File: src/rtl/router_fifo_buf.sv
`default_nettype none
// +----------------------------------------------------------------------------+
// | Module   : router_fifo_buf                                                 |
// | Purpose  : Per-destination packet buffer of the 1x3 router. It stores      |
// |            tagged bytes and plays packets back, zeroing dout after parity. |
// | Options  : ROUTER_FIFO_OVF_EN adds a sticky overflow flag output (ovf).    |
// | Revision : 1.0 - initial release                                           |
// +----------------------------------------------------------------------------+
module router_fifo_buf #(
    parameter int DEPTH = 16,
    parameter int AW    = 4,
    parameter int DW    = 8
) (
    input  logic          clk,
    input  logic          rstn,
    input  logic          soft_reset,
    input  logic          write_enb,
    input  logic          read_enb,
    input  logic          lfd_state,
    input  logic [DW-1:0] din,
    output logic [DW-1:0] dout,
    output logic          full,
    output logic          empty
`ifdef ROUTER_FIFO_OVF_EN
    ,
    output logic          ovf
`endif
);

    localparam int           CW        = 7;
    localparam logic [AW:0]  c_PTR_ONE = (AW+1)'(1);
    localparam logic [CW-1:0] c_CNT_ONE = CW'(1);

    logic [DW:0]     r_mem [DEPTH];
    logic [AW:0]     r_wr_ptr;
    logic [AW:0]     r_rd_ptr;
    logic [CW-1:0]   r_cnt;
    logic [DW-1:0]   r_dout;

    logic            w_full;
    logic            w_empty;
    logic            w_wr_acc;
    logic            w_rd_acc;
    logic [DW:0]     w_rd_entry;

    // The wrap bit separates a full buffer from an empty one with equal low bits.
    assign w_empty    = (r_wr_ptr == r_rd_ptr);
    assign w_full     = (r_wr_ptr[AW] != r_rd_ptr[AW]) &&
                        (r_wr_ptr[AW-1:0] == r_rd_ptr[AW-1:0]);
    assign w_wr_acc   = write_enb && !w_full;
    assign w_rd_acc   = read_enb && !w_empty;
    assign w_rd_entry = r_mem[r_rd_ptr[AW-1:0]];

    always_ff @(posedge clk) begin
        if (w_wr_acc && !soft_reset) begin
            r_mem[r_wr_ptr[AW-1:0]] <= {lfd_state, din};
        end
    end

    always_ff @(posedge clk or negedge rstn) begin
        if (!rstn) begin
            r_wr_ptr <= '0;
            r_rd_ptr <= '0;
        end else if (soft_reset) begin
            r_wr_ptr <= '0;
            r_rd_ptr <= '0;
        end else begin
            if (w_wr_acc) begin
                r_wr_ptr <= r_wr_ptr + c_PTR_ONE;
            end
            if (w_rd_acc) begin
                r_rd_ptr <= r_rd_ptr + c_PTR_ONE;
            end
        end
    end

    // A header reload counts payload bytes plus the trailing parity byte.
    always_ff @(posedge clk or negedge rstn) begin
        if (!rstn) begin
            r_cnt <= '0;
        end else if (soft_reset) begin
            r_cnt <= '0;
        end else if (w_rd_acc) begin
            if (w_rd_entry[DW]) begin
                r_cnt <= CW'(w_rd_entry[DW-1:2]) + c_CNT_ONE;
            end else if (r_cnt != '0) begin
                r_cnt <= r_cnt - c_CNT_ONE;
            end
        end
    end

    always_ff @(posedge clk or negedge rstn) begin
        if (!rstn) begin
            r_dout <= '0;
        end else if (soft_reset) begin
            r_dout <= '0;
        end else if (w_rd_acc) begin
            r_dout <= w_rd_entry[DW-1:0];
        end else if (r_cnt == '0) begin
            r_dout <= '0;
        end
    end

    assign dout  = r_dout;
    assign full  = w_full;
    assign empty = w_empty;

`ifdef ROUTER_FIFO_OVF_EN
    logic r_ovf;

    always_ff @(posedge clk or negedge rstn) begin
        if (!rstn) begin
            r_ovf <= 1'b0;
        end else if (soft_reset) begin
            r_ovf <= 1'b0;
        end else if (write_enb && w_full) begin
            r_ovf <= 1'b1;
        end
    end

    assign ovf = r_ovf;
`endif

endmodule
`default_nettype wire

File: config.mk
export PLATFORM = ihp-sg13g2
export DESIGN_NAME = router_fifo_buf
export DESIGN_NICKNAME = d
export VERILOG_FILES = /design/src/rtl/router_fifo_buf.sv
export SDC_FILE = /design/constraint.sdc
export NUM_CORES = 1
export LEC_CHECK = 0
export BUFFER_PORTS_ARGS = -buffer_cell sg13g2_buf_2
export CELL_PAD_IN_SITES_DETAIL_PLACEMENT = 0
export CELL_PAD_IN_SITES_GLOBAL_PLACEMENT = 1
export CORE_ASPECT_RATIO = 1.2
export CORE_MARGIN = 22
export CORE_UTILIZATION = 53
export CTS_CLUSTER_DIAMETER = 50
export DETAILED_ROUTE_END_ITERATION = 10
export PLACE_DENSITY_LB_ADDON = 0.1
export SLEW_MARGIN = 40
export SYNTH_ARGS = -nofsm -noshare
export SYNTH_HDL_FRONTEND = slang
export SYNTH_SLANG_ARGS = --single-unit
File: constraint.sdc
create_clock -name clk -period 2 [get_ports clk]
set_input_delay 0.1 -clock clk [delete_from_list [all_inputs] [get_ports clk]]
set_output_delay 0.1 -clock clk [all_outputs]
set_load 0.1 [all_outputs]
# Yosys cells after proc, flatten, opt, wreduce, memory -nomap -nowiden

Memories as Yosys holds them, arrays and structs flattened.
Index checks and enable logic that the tools add are counted.

Eq/ne operators: 3
Add/subtract/negate cells: 4
Reduce and logical (&&, ||, !) cells: 14
Multiplexer cells: 13

Operators by type and width:

| cell                  | count |
|---|---|
| $mux W7               | 4 |
| $mux W8               | 3 |
| $mux W5               | 4 |
| $add A5 B1 Y5 const B | 2 |
| $add A6 B1 Y7 const B | 1 |
| $logic_not A7 Y1      | 1 |
| $reduce_bool A7 Y1    | 1 |
| $sub A7 B1 Y7 const B | 1 |
| $reduce_bool A3 Y1    | 2 |
| $eq A5 B5 Y1          | 1 |
| $eq A4 B4 Y1          | 1 |
| $logic_and A1 B1 Y1   | 4 |
| $reduce_bool A2 Y1    | 2 |
| $logic_not A1 Y1      | 3 |
| $mux W1               | 2 |
| $reduce_and A2 Y1     | 1 |
| $ne A1 B1 Y1          | 1 |

Output and inout bits: 10
Bits in registers: 25
Memories kept: 1
Bits in writable memories: 144
Word-level logic and storage cells: 39
Bits of input ports: 14

Memories:

| name  | words | width | read ports | clocked after Yosys merged registers in | write ports | RTL line | RTL |
|---|---|---|---|---|---|---|---|
| r_mem | 16    | 9     | 1          | 0                                       | 1           | 34       | `logic [DW:0] r_mem [DEPTH];` |

# Longest topological paths before layout

Gate-level depths: netlist (run 1).

Depth in word-level cells: 7
Gate-level depth with buffers: 10
Gate-level depth less buffers: 6

# Worst setup path before layout (run 1)

No wires, ideal clock.

Path type: reg-to-reg
Start point: register r_rd_ptr[0]
End point: register r_cnt[3]
Cell stages (with the launch flop): 9
Path slack: 606 ps
Library setup time: 118 ps
Buffers on the path: 2
Required time: 1882 ps
Arrival: 1275 ps
Clock period less this slack: 1394 ps
Cell sequence: dfrbpq_1 -> buf_16 -> buf_16 -> mux4_1 -> nand2b_1 -> nand4_1 -> a221oi_1 -> xnor2_1 -> a21o_1

Longest elaborated chain between the ends: 5
Elaborated cells on any way between the ends: 11
Those cells by class: add/sub (1); eq/ne (1); mux (3); reduce/logical (5); memory (1)

Ends and longest elaborated chain:

| element                                                  | RTL line | RTL |
|---|---|---|
| start: declaration                                       | 36       | `logic [AW:0] r_rd_ptr;` |
| start signal: assignment                                 | 72       | `r_rd_ptr <= r_rd_ptr + c_PTR_ONE;` |
| $mem_v2 Z16 W9 / $eq A5 B5 Y1 (equally long branches)    | n/a      |  |
| $add A6 B1 Y7 / $logic_not A1 Y1 (equally long branches) | 85, 51   |  |
| $mux W7 / $logic_and A1 B1 Y1 (equally long branches)    | 84, 51   |  |
| $mux W7 / $reduce_bool A2 Y1 (equally long branches)     | n/a      |  |
| $mux W7 / $reduce_and A2 Y1 (equally long branches)      | n/a      |  |
| end signal: assignment                                   | 85       | `r_cnt <= CW'(w_rd_entry[DW-1:2]) + c_CNT_ONE;` |
| end signal: assignment                                   | 87       | `r_cnt <= r_cnt - c_CNT_ONE;` |
| end: declaration                                         | 37       | `logic [CW-1:0] r_cnt;` |

Parallel ways exist; a longest one is shown, timed or not. The select of a mux whose other input is x is not followed.
A chain may end at the register's enable or synchronous reset.

# Final worst setup path (run 1)

Start point: register r_rd_ptr[0]
End point: register r_cnt[5]

The elaborated chain is that of the path after synthesis.

==> impl_metrics.csv, run 1 <==
group,metric,value,unit
final_layout,n_fill_cell,1304,
global_routing,use_metal3,13.3,%
setup_path,arrival,2030,ps
global_routing,metal4_usage,0.0894,%
sta,relSlewSlack,83.2,%
sta,rsz0062_at_grt,"false",
power,p_leak,740,nW
final_layout,seqCellArea,8280,µm²
route,num_vias,5407,
setup_path,cp_data_required_time,2250,ps
clock_network,clock_path_buffers,3,
place,io_buffers,23,
die,die_w,198,µm
route,drt_wl_total,26800,µm
clock_network,clock_latency,370,ps
sta,skew,5.48,ps
route,drc,0,
die,dieArea,45200,µm²
setup_path,path_max_fanout,8,
final_layout,mostFrequentLayoutCell,"dfrbpq_1",
logic_synthesis,synth_cell_types,34,
sta,setup-violations-final,0,
route,drt-wirelength-per-cell,30.7,µm
route,final_antenna_net_count,0,
final_layout,fin_nets,878,
route,drtIter0Drc,251,
global_routing,grt_max_degree,17,
clock_network,ctsResizeCount,0,
die,start_util,53.9,%
sta,hold_viol,0,
sta,timing.fmax,0.561,GHz
die,io_pins,24,
worst_hold_path,hold_depth,5,
sta,maxSlewViolCount,0,
place,place.gp.congestion,0.478,
final_layout,fin_cells,871,
logic_synthesis,seq_area_frac_synth,55.1,%
logic_synthesis,avgSynthCellArea,24.2,µm²
final_layout,antenna_cells,0,
run_status,violations,"max-fanout violations",
final_layout,drive_gt1_share,9.87,%
clock_network,cts-root-buf,"buf_8",
final_layout,most-common-layout-cells,"dfrbpq_1 (169), mux2_1 (154), tiehi (144), buf_1 (68), mux4_1 (35)",
sta,whs,72.5,ps
run_status,outcome,"finished, violations left",
route,via_per_inst,6.21,
global_routing,metal2_usage,20.2,%
die,taps,0,
power,power_density,569,nW/µm²
run,max-cap-violations,0,
power,ir_drop,10.4,mV
die,core,27900,µm²
clock_network,cts_tree,"built",
logic_synthesis,syn_area,15000,µm²
setup_path,critPathLaunchType,"flip-flop",
sta,finalCriticalPeriod,1780,ps
final_layout,fin_area,17900,µm²
sta,worstMarginPinSlew,421,ps
global_routing,grt_pass1_vias,5808,
logic_synthesis,yosysWarnings,1,
sta,drv_fanout,1,
die,rows,48,
sta,fin_tns_setup,0,ps
logic_synthesis,ys_ff_latch,169,
place,place_area,16200,µm²
place,placedCellCount,804,
final_layout,area_growth,19.2,%
clock_network,cts.sinks,169,
place,detailed_place_hpwl,20100,µm
logic_synthesis,synthTopCellsByArea,"dfrbpq_1 (55%), mux2_1 (19%), mux4_1 (8.9%), buf_1 (1.4%), buf_2 (1.3%)",
global_routing,busiest_layer,"Metal2",
setup_path,crit_path_end_kind,"flip-flop",
die,die_h,228,µm
logic_synthesis,syn_inst,622,
clock_network,clk_pin_slew,30,ps
final_layout,multi_input_area,6020,µm²
global_routing,grt_pass1_wl,41500,µm
sta,post-route-period-util,89.1,%
worst_hold_path,min_path_type,"primary input to flip-flop",
route,dr.pass1.iters,5,
clock_network,holdBufCountCts,9,
global_routing,overflow,0,
setup_path,crit_type,"flip-flop to flip-flop",
setup_path,r2r_cells,7,
clock_network,htree_num_levels,5,
global_routing,antenna_found_initial,0,
clock_network,cts_buffers,49,
global_routing,track_usage,8.20,%
clock_network,cts_setup_buffers,0,
logic_synthesis,yosys.area.top_type,"dfrbpq_1",
logic_synthesis,yosysTopAreaCellShare,55.1,%
## worst max-delay path, stage by stage, from the launching register on
cell and delay [ps]:
dfrbpq_1 310, buf_1 300, mux4_1 230, nor2_1 50, or3_1 170, a221oi_1 290
nand4_1 210, nand4_1 90
## Yosys cell counts
| cell type | n |
|---|---|
| nand3b_1 | 3 |
| a221oi_1 | 3 |
| nand2b_1 | 8 |
| o21ai_1 | 15 |
| nand4_1 | 10 |
| inv_1 | 10 |
| nor4_1 | 5 |
| mux2_1 | 154 |
| buf_4 | 9 |
| xnor2_1 | 8 |
| buf_16 | 2 |
| buf_2 | 21 |
| dfrbpq_1 | 169 |
| and3_1 | 1 |
| and4_1 | 3 |
| nand3_1 | 20 |
| buf_1 | 29 |
| or3_1 | 6 |
| or2_1 | 2 |
| nand2b_2 | 1 |
| nor4_2 | 1 |
| tiehi | 1 |
| mux4_1 | 35 |
| a21o_1 | 4 |
| nor3_1 | 15 |
| nor2b_1 | 5 |
| nor2_1 | 25 |
| buf_8 | 2 |
| xor2_1 | 8 |
| nand2_1 | 16 |
| and2_1 | 8 |
| a21oi_1 | 12 |
| a21oi_2 | 1 |
| a22oi_1 | 10 |
## metrics by stage
stage	utilization (%)	setup slack (ps)	total power [mW]
after global placement	58.2	284	6.68
after detailed placement	58.2	245	6.72
after global routing	64.3	109	10.5
after CTS	64.3	225	10.2
final	64.3	218	10.2
after floorplan	-	606	6.44
## power by group
part           internal [mW]  total (mW)  switching (mW)
clock network           2.39        3.49            1.11
registers               5.03        5.17           0.143
logic                  0.767        1.53           0.766
total                   8.18        10.2            2.02
## state kept, by name (all words and copies together) (netlist names)
signal,flops
r_mem,144
dout,8
r_cnt,7
r_rd_ptr,5
r_wr_ptr,5
## final cells by class
cell class | count | share of cell area [%]
tie cells | 144 | 5.83
repair buffers | 111 | 5.41
multi-input cells | 379 | 33.6
inverters | 10 | 0.304
clock inverters | 9 | 0.273
flip-flops and latches | 169 | 46.2
clock buffers | 49 | 8.39
## worst paths after layout
kind | startpoint | end | slack, ps
min reg2reg | dout[1] | dout[1] | 300
max | r_rd_ptr[0] | r_cnt[5] | 220
max reg2reg | r_rd_ptr[0] | r_cnt[5] | 220
max in group asynchronous | rstn | r_rd_ptr[4] | 1130
min | write_enb | r_wr_ptr[0] | 70
min in group asynchronous | rstn | dout[4] | 340
## per-layer routing
metal | wire length, µm | vias to the layer above
Metal3 | 12200 | 136
Metal1 | - | 2770
Metal4 | 756 | 2
Metal2 | 13800 | 2499
Metal5 | 6 | -
## kinds of logic (layout without fill, tap and decap cells)
kind of cell,Yosys count,count (layout),synth area share [%]
muxes,189,189,27.5
DFF,169,169,55.1
and+or+nand+nor,129,129,7.95
buffers and inverters,73,179,4.82
AOI/OAI and AO/OA,45,45,3.08
xor gates and xnor gates,16,16,1.55
other,1,144,0.0483
Power figures use the tool's default switching activity.
==> run 2, diff against run 1 <==
--- a/config.mk
+++ b/config.mk
@@ -14,6 +14,7 @@
 export CTS_CLUSTER_DIAMETER = 50
 export DETAILED_ROUTE_END_ITERATION = 10
 export PLACE_DENSITY_LB_ADDON = 0.1
+export RECOVER_POWER = 100
 export SLEW_MARGIN = 40
 export SYNTH_ARGS = -nofsm -noshare
 export SYNTH_HDL_FRONTEND = slang
==> run 2 against run 1 <==
The flow still finishes with violations (max-fanout violations). Non-clock buffer count is the same. Core utilization fell by 0.11 points. Clock skew is 1.6 ps higher. Critical path depth unchanged. Sequential cell count did not move. Fmax is 0.26% lower. Total power is essentially flat. Die area unchanged. Global-route usage did not move. Register-to-register slack about the same. Wire length is 0.29% lower. Clock power is essentially flat. Critical endpoint is now r_mem[14][3].
==> impl_metrics.csv, run 2 (synthesis results as in run 1) <==
group,metric,value,unit
run,max-cap-violations,0,
global_routing,antenna_found_initial,0,
run_status,violations,"max-fanout violations",
route,drt_wl_total,26700,µm
power,switching_share,19.8,%
sta,timing.fmax,0.560,GHz
power,p_leak,740,nW
die,taps,0,
power,finalPower,10.2,mW
power,power_density,570,nW/µm²
die,die_w,198,µm
setup_path,path_max_fanout,8,
power,p_sw,2.02,mW
sta,maxSlewViolCount,0,
final_layout,fin_cells,871,
die,rows,48,
sta,finalCriticalPeriod,1790,ps
clock_network,clock_path_buffers,3,
route,dr.pass1.iters,4,
sta,skew,7.10,ps
clock_network,cts_tree,"built",
die,die_h,228,µm
global_routing,grt_max_degree,17,
final_layout,mostFrequentLayoutCell,"dfrbpq_1",
route,drc,0,
clock_network,clock_latency,370,ps
global_routing,grt_pass1_vias,5808,
power,clkPwrFrac,34.3,%
clock_network,cts-root-buf,"buf_8",
route,num_vias,5371,
power,ir_drop,10.4,mV
setup_path,critPathLaunchType,"flip-flop",
place,placedCellCount,804,
final_layout,fin_nets,878,
setup_path,arrival,2040,ps
sta,setup_ws,213,ps
worst_hold_path,min_path_type,"primary input to flip-flop",
die,io_pins,24,
sta,relSlewSlack,83.0,%
sta,rsz0062_at_grt,"false",
clock_network,cts.sinks,169,
place,io_buffers,23,
power,p_int,8.17,mW
setup_path,rrSetupSlack,210,ps
place,place_worst_setup_slack,245,ps
final_layout,largest_reg_flops,144,
setup_path,cp_data_required_time,2250,ps
global_routing,track_usage,8.20,%
die,core,27900,µm²
global_routing,overflow,0,
sta,fin_tns_setup,0,ps
sta,setup-violations-final,0,
route,final_antenna_net_count,0,
die,dieArea,45200,µm²
clock_network,htree_num_levels,5,
sta,post-route-period-util,89.3,%
final_layout,area_growth,19.0,%
sta,drv_fanout,1,
place,detailed_place_hpwl,20100,µm
route,drtIter0Drc,248,
setup_path,crit_path_end_kind,"flip-flop",
clock_network,cts_buffers,49,
global_routing,grt_pass1_wl,41500,µm
clock_network,clk_pin_slew,30,ps
sta,hold_viol,0,
power,p_comb_share,14.9,%
sta,worstMarginPinSlew,427,ps
route,via_per_inst,6.17,
final_layout,antenna_cells,0,
setup_path,crit_type,"flip-flop to flip-flop",
place,place.gp.congestion,0.478,
final_layout,most-common-layout-cells,"dfrbpq_1 (169), mux2_1 (154), tiehi (144), buf_1 (85), mux4_1 (35)",
final_layout,drive_gt1_share,7.92,%
route,drt-wirelength-per-cell,30.6,µm
power,seqPwrFrac,50.8,%
run_status,outcome,"finished, violations left",
die,start_util,53.9,%
final_layout,utilization,64.2,%
run 2: timing repair:
| action | CTS | global route |
|---|---|---|
| hold buffers | 9 | 0 |
| setup buffers | 0 | 0 |
| endpoints found under the hold margin | 27 | 0 |
| gates resized for setup | 0 | 0 |
| setup endpoints to repair | 0 | 0 |
run 2: metrics by stage:
stage                     hold slack [ps]  cell area (µm²)
after global placement                252            16200
final                                73.9            17900
after global routing                 85.4            17900
after CTS                            42.3            17900
after detailed placement              254            16200
after floorplan                       197            16100
run 2: area by class of cell:
type | count | area, µm²
Clock inverter | 9 | 49.0
Multi-Input combinational cell | 379 | 6020
Timing Repair Buffer | 111 | 938
Clock buffer | 49 | 1500
Sequential cell | 169 | 8280
Tie cell | 144 | 1050
Inverter | 10 | 54.4
Fill cell | 1309 | 9980
run 2: layer usage:
metal | GRT usage, % | vias up | wire length [µm]
Metal1 | - | 2772 | -
Metal2 | 20.2 | 2479 | 13900
Metal3 | 13.3 | 120 | 12100
Metal4 | 0.0894 | 0 | 683
Metal5 | 0 | - | 0
run 2: power by group through the flow:
stage	logic, mW	clock network [mW]	registers (mW)
final	1.52	3.50	5.17
after global routing	1.64	3.67	5.20
after CTS	1.53	3.51	5.17
after detailed placement	1.51	0	5.21
after global placement	1.49	0	5.20
after floorplan	1.21	0	5.23
run 2: final timing paths:
path	from	cells past startpoint	endpoint
setup / recovery	r_rd_ptr[0]	7	r_mem[14][3]
hold / removal	write_enb	5	r_wr_ptr[0]
setup reg to reg	r_rd_ptr[0]	7	r_mem[14][3]
hold reg to reg	dout[1]	2	dout[1]
max in group asynchronous	rstn	4	r_wr_ptr[0]
min in group asynchronous	rstn	2	dout[4]
run 2: worst max-delay path, cell delays in order, from the launching register on:
cell and delay, ps:
dfrbpq_1 310, xor2_1 180, nor4_2 80, a21oi_2 160, nand2b_2 120, nor3_1 250
buf_1 330, mux2_1 230
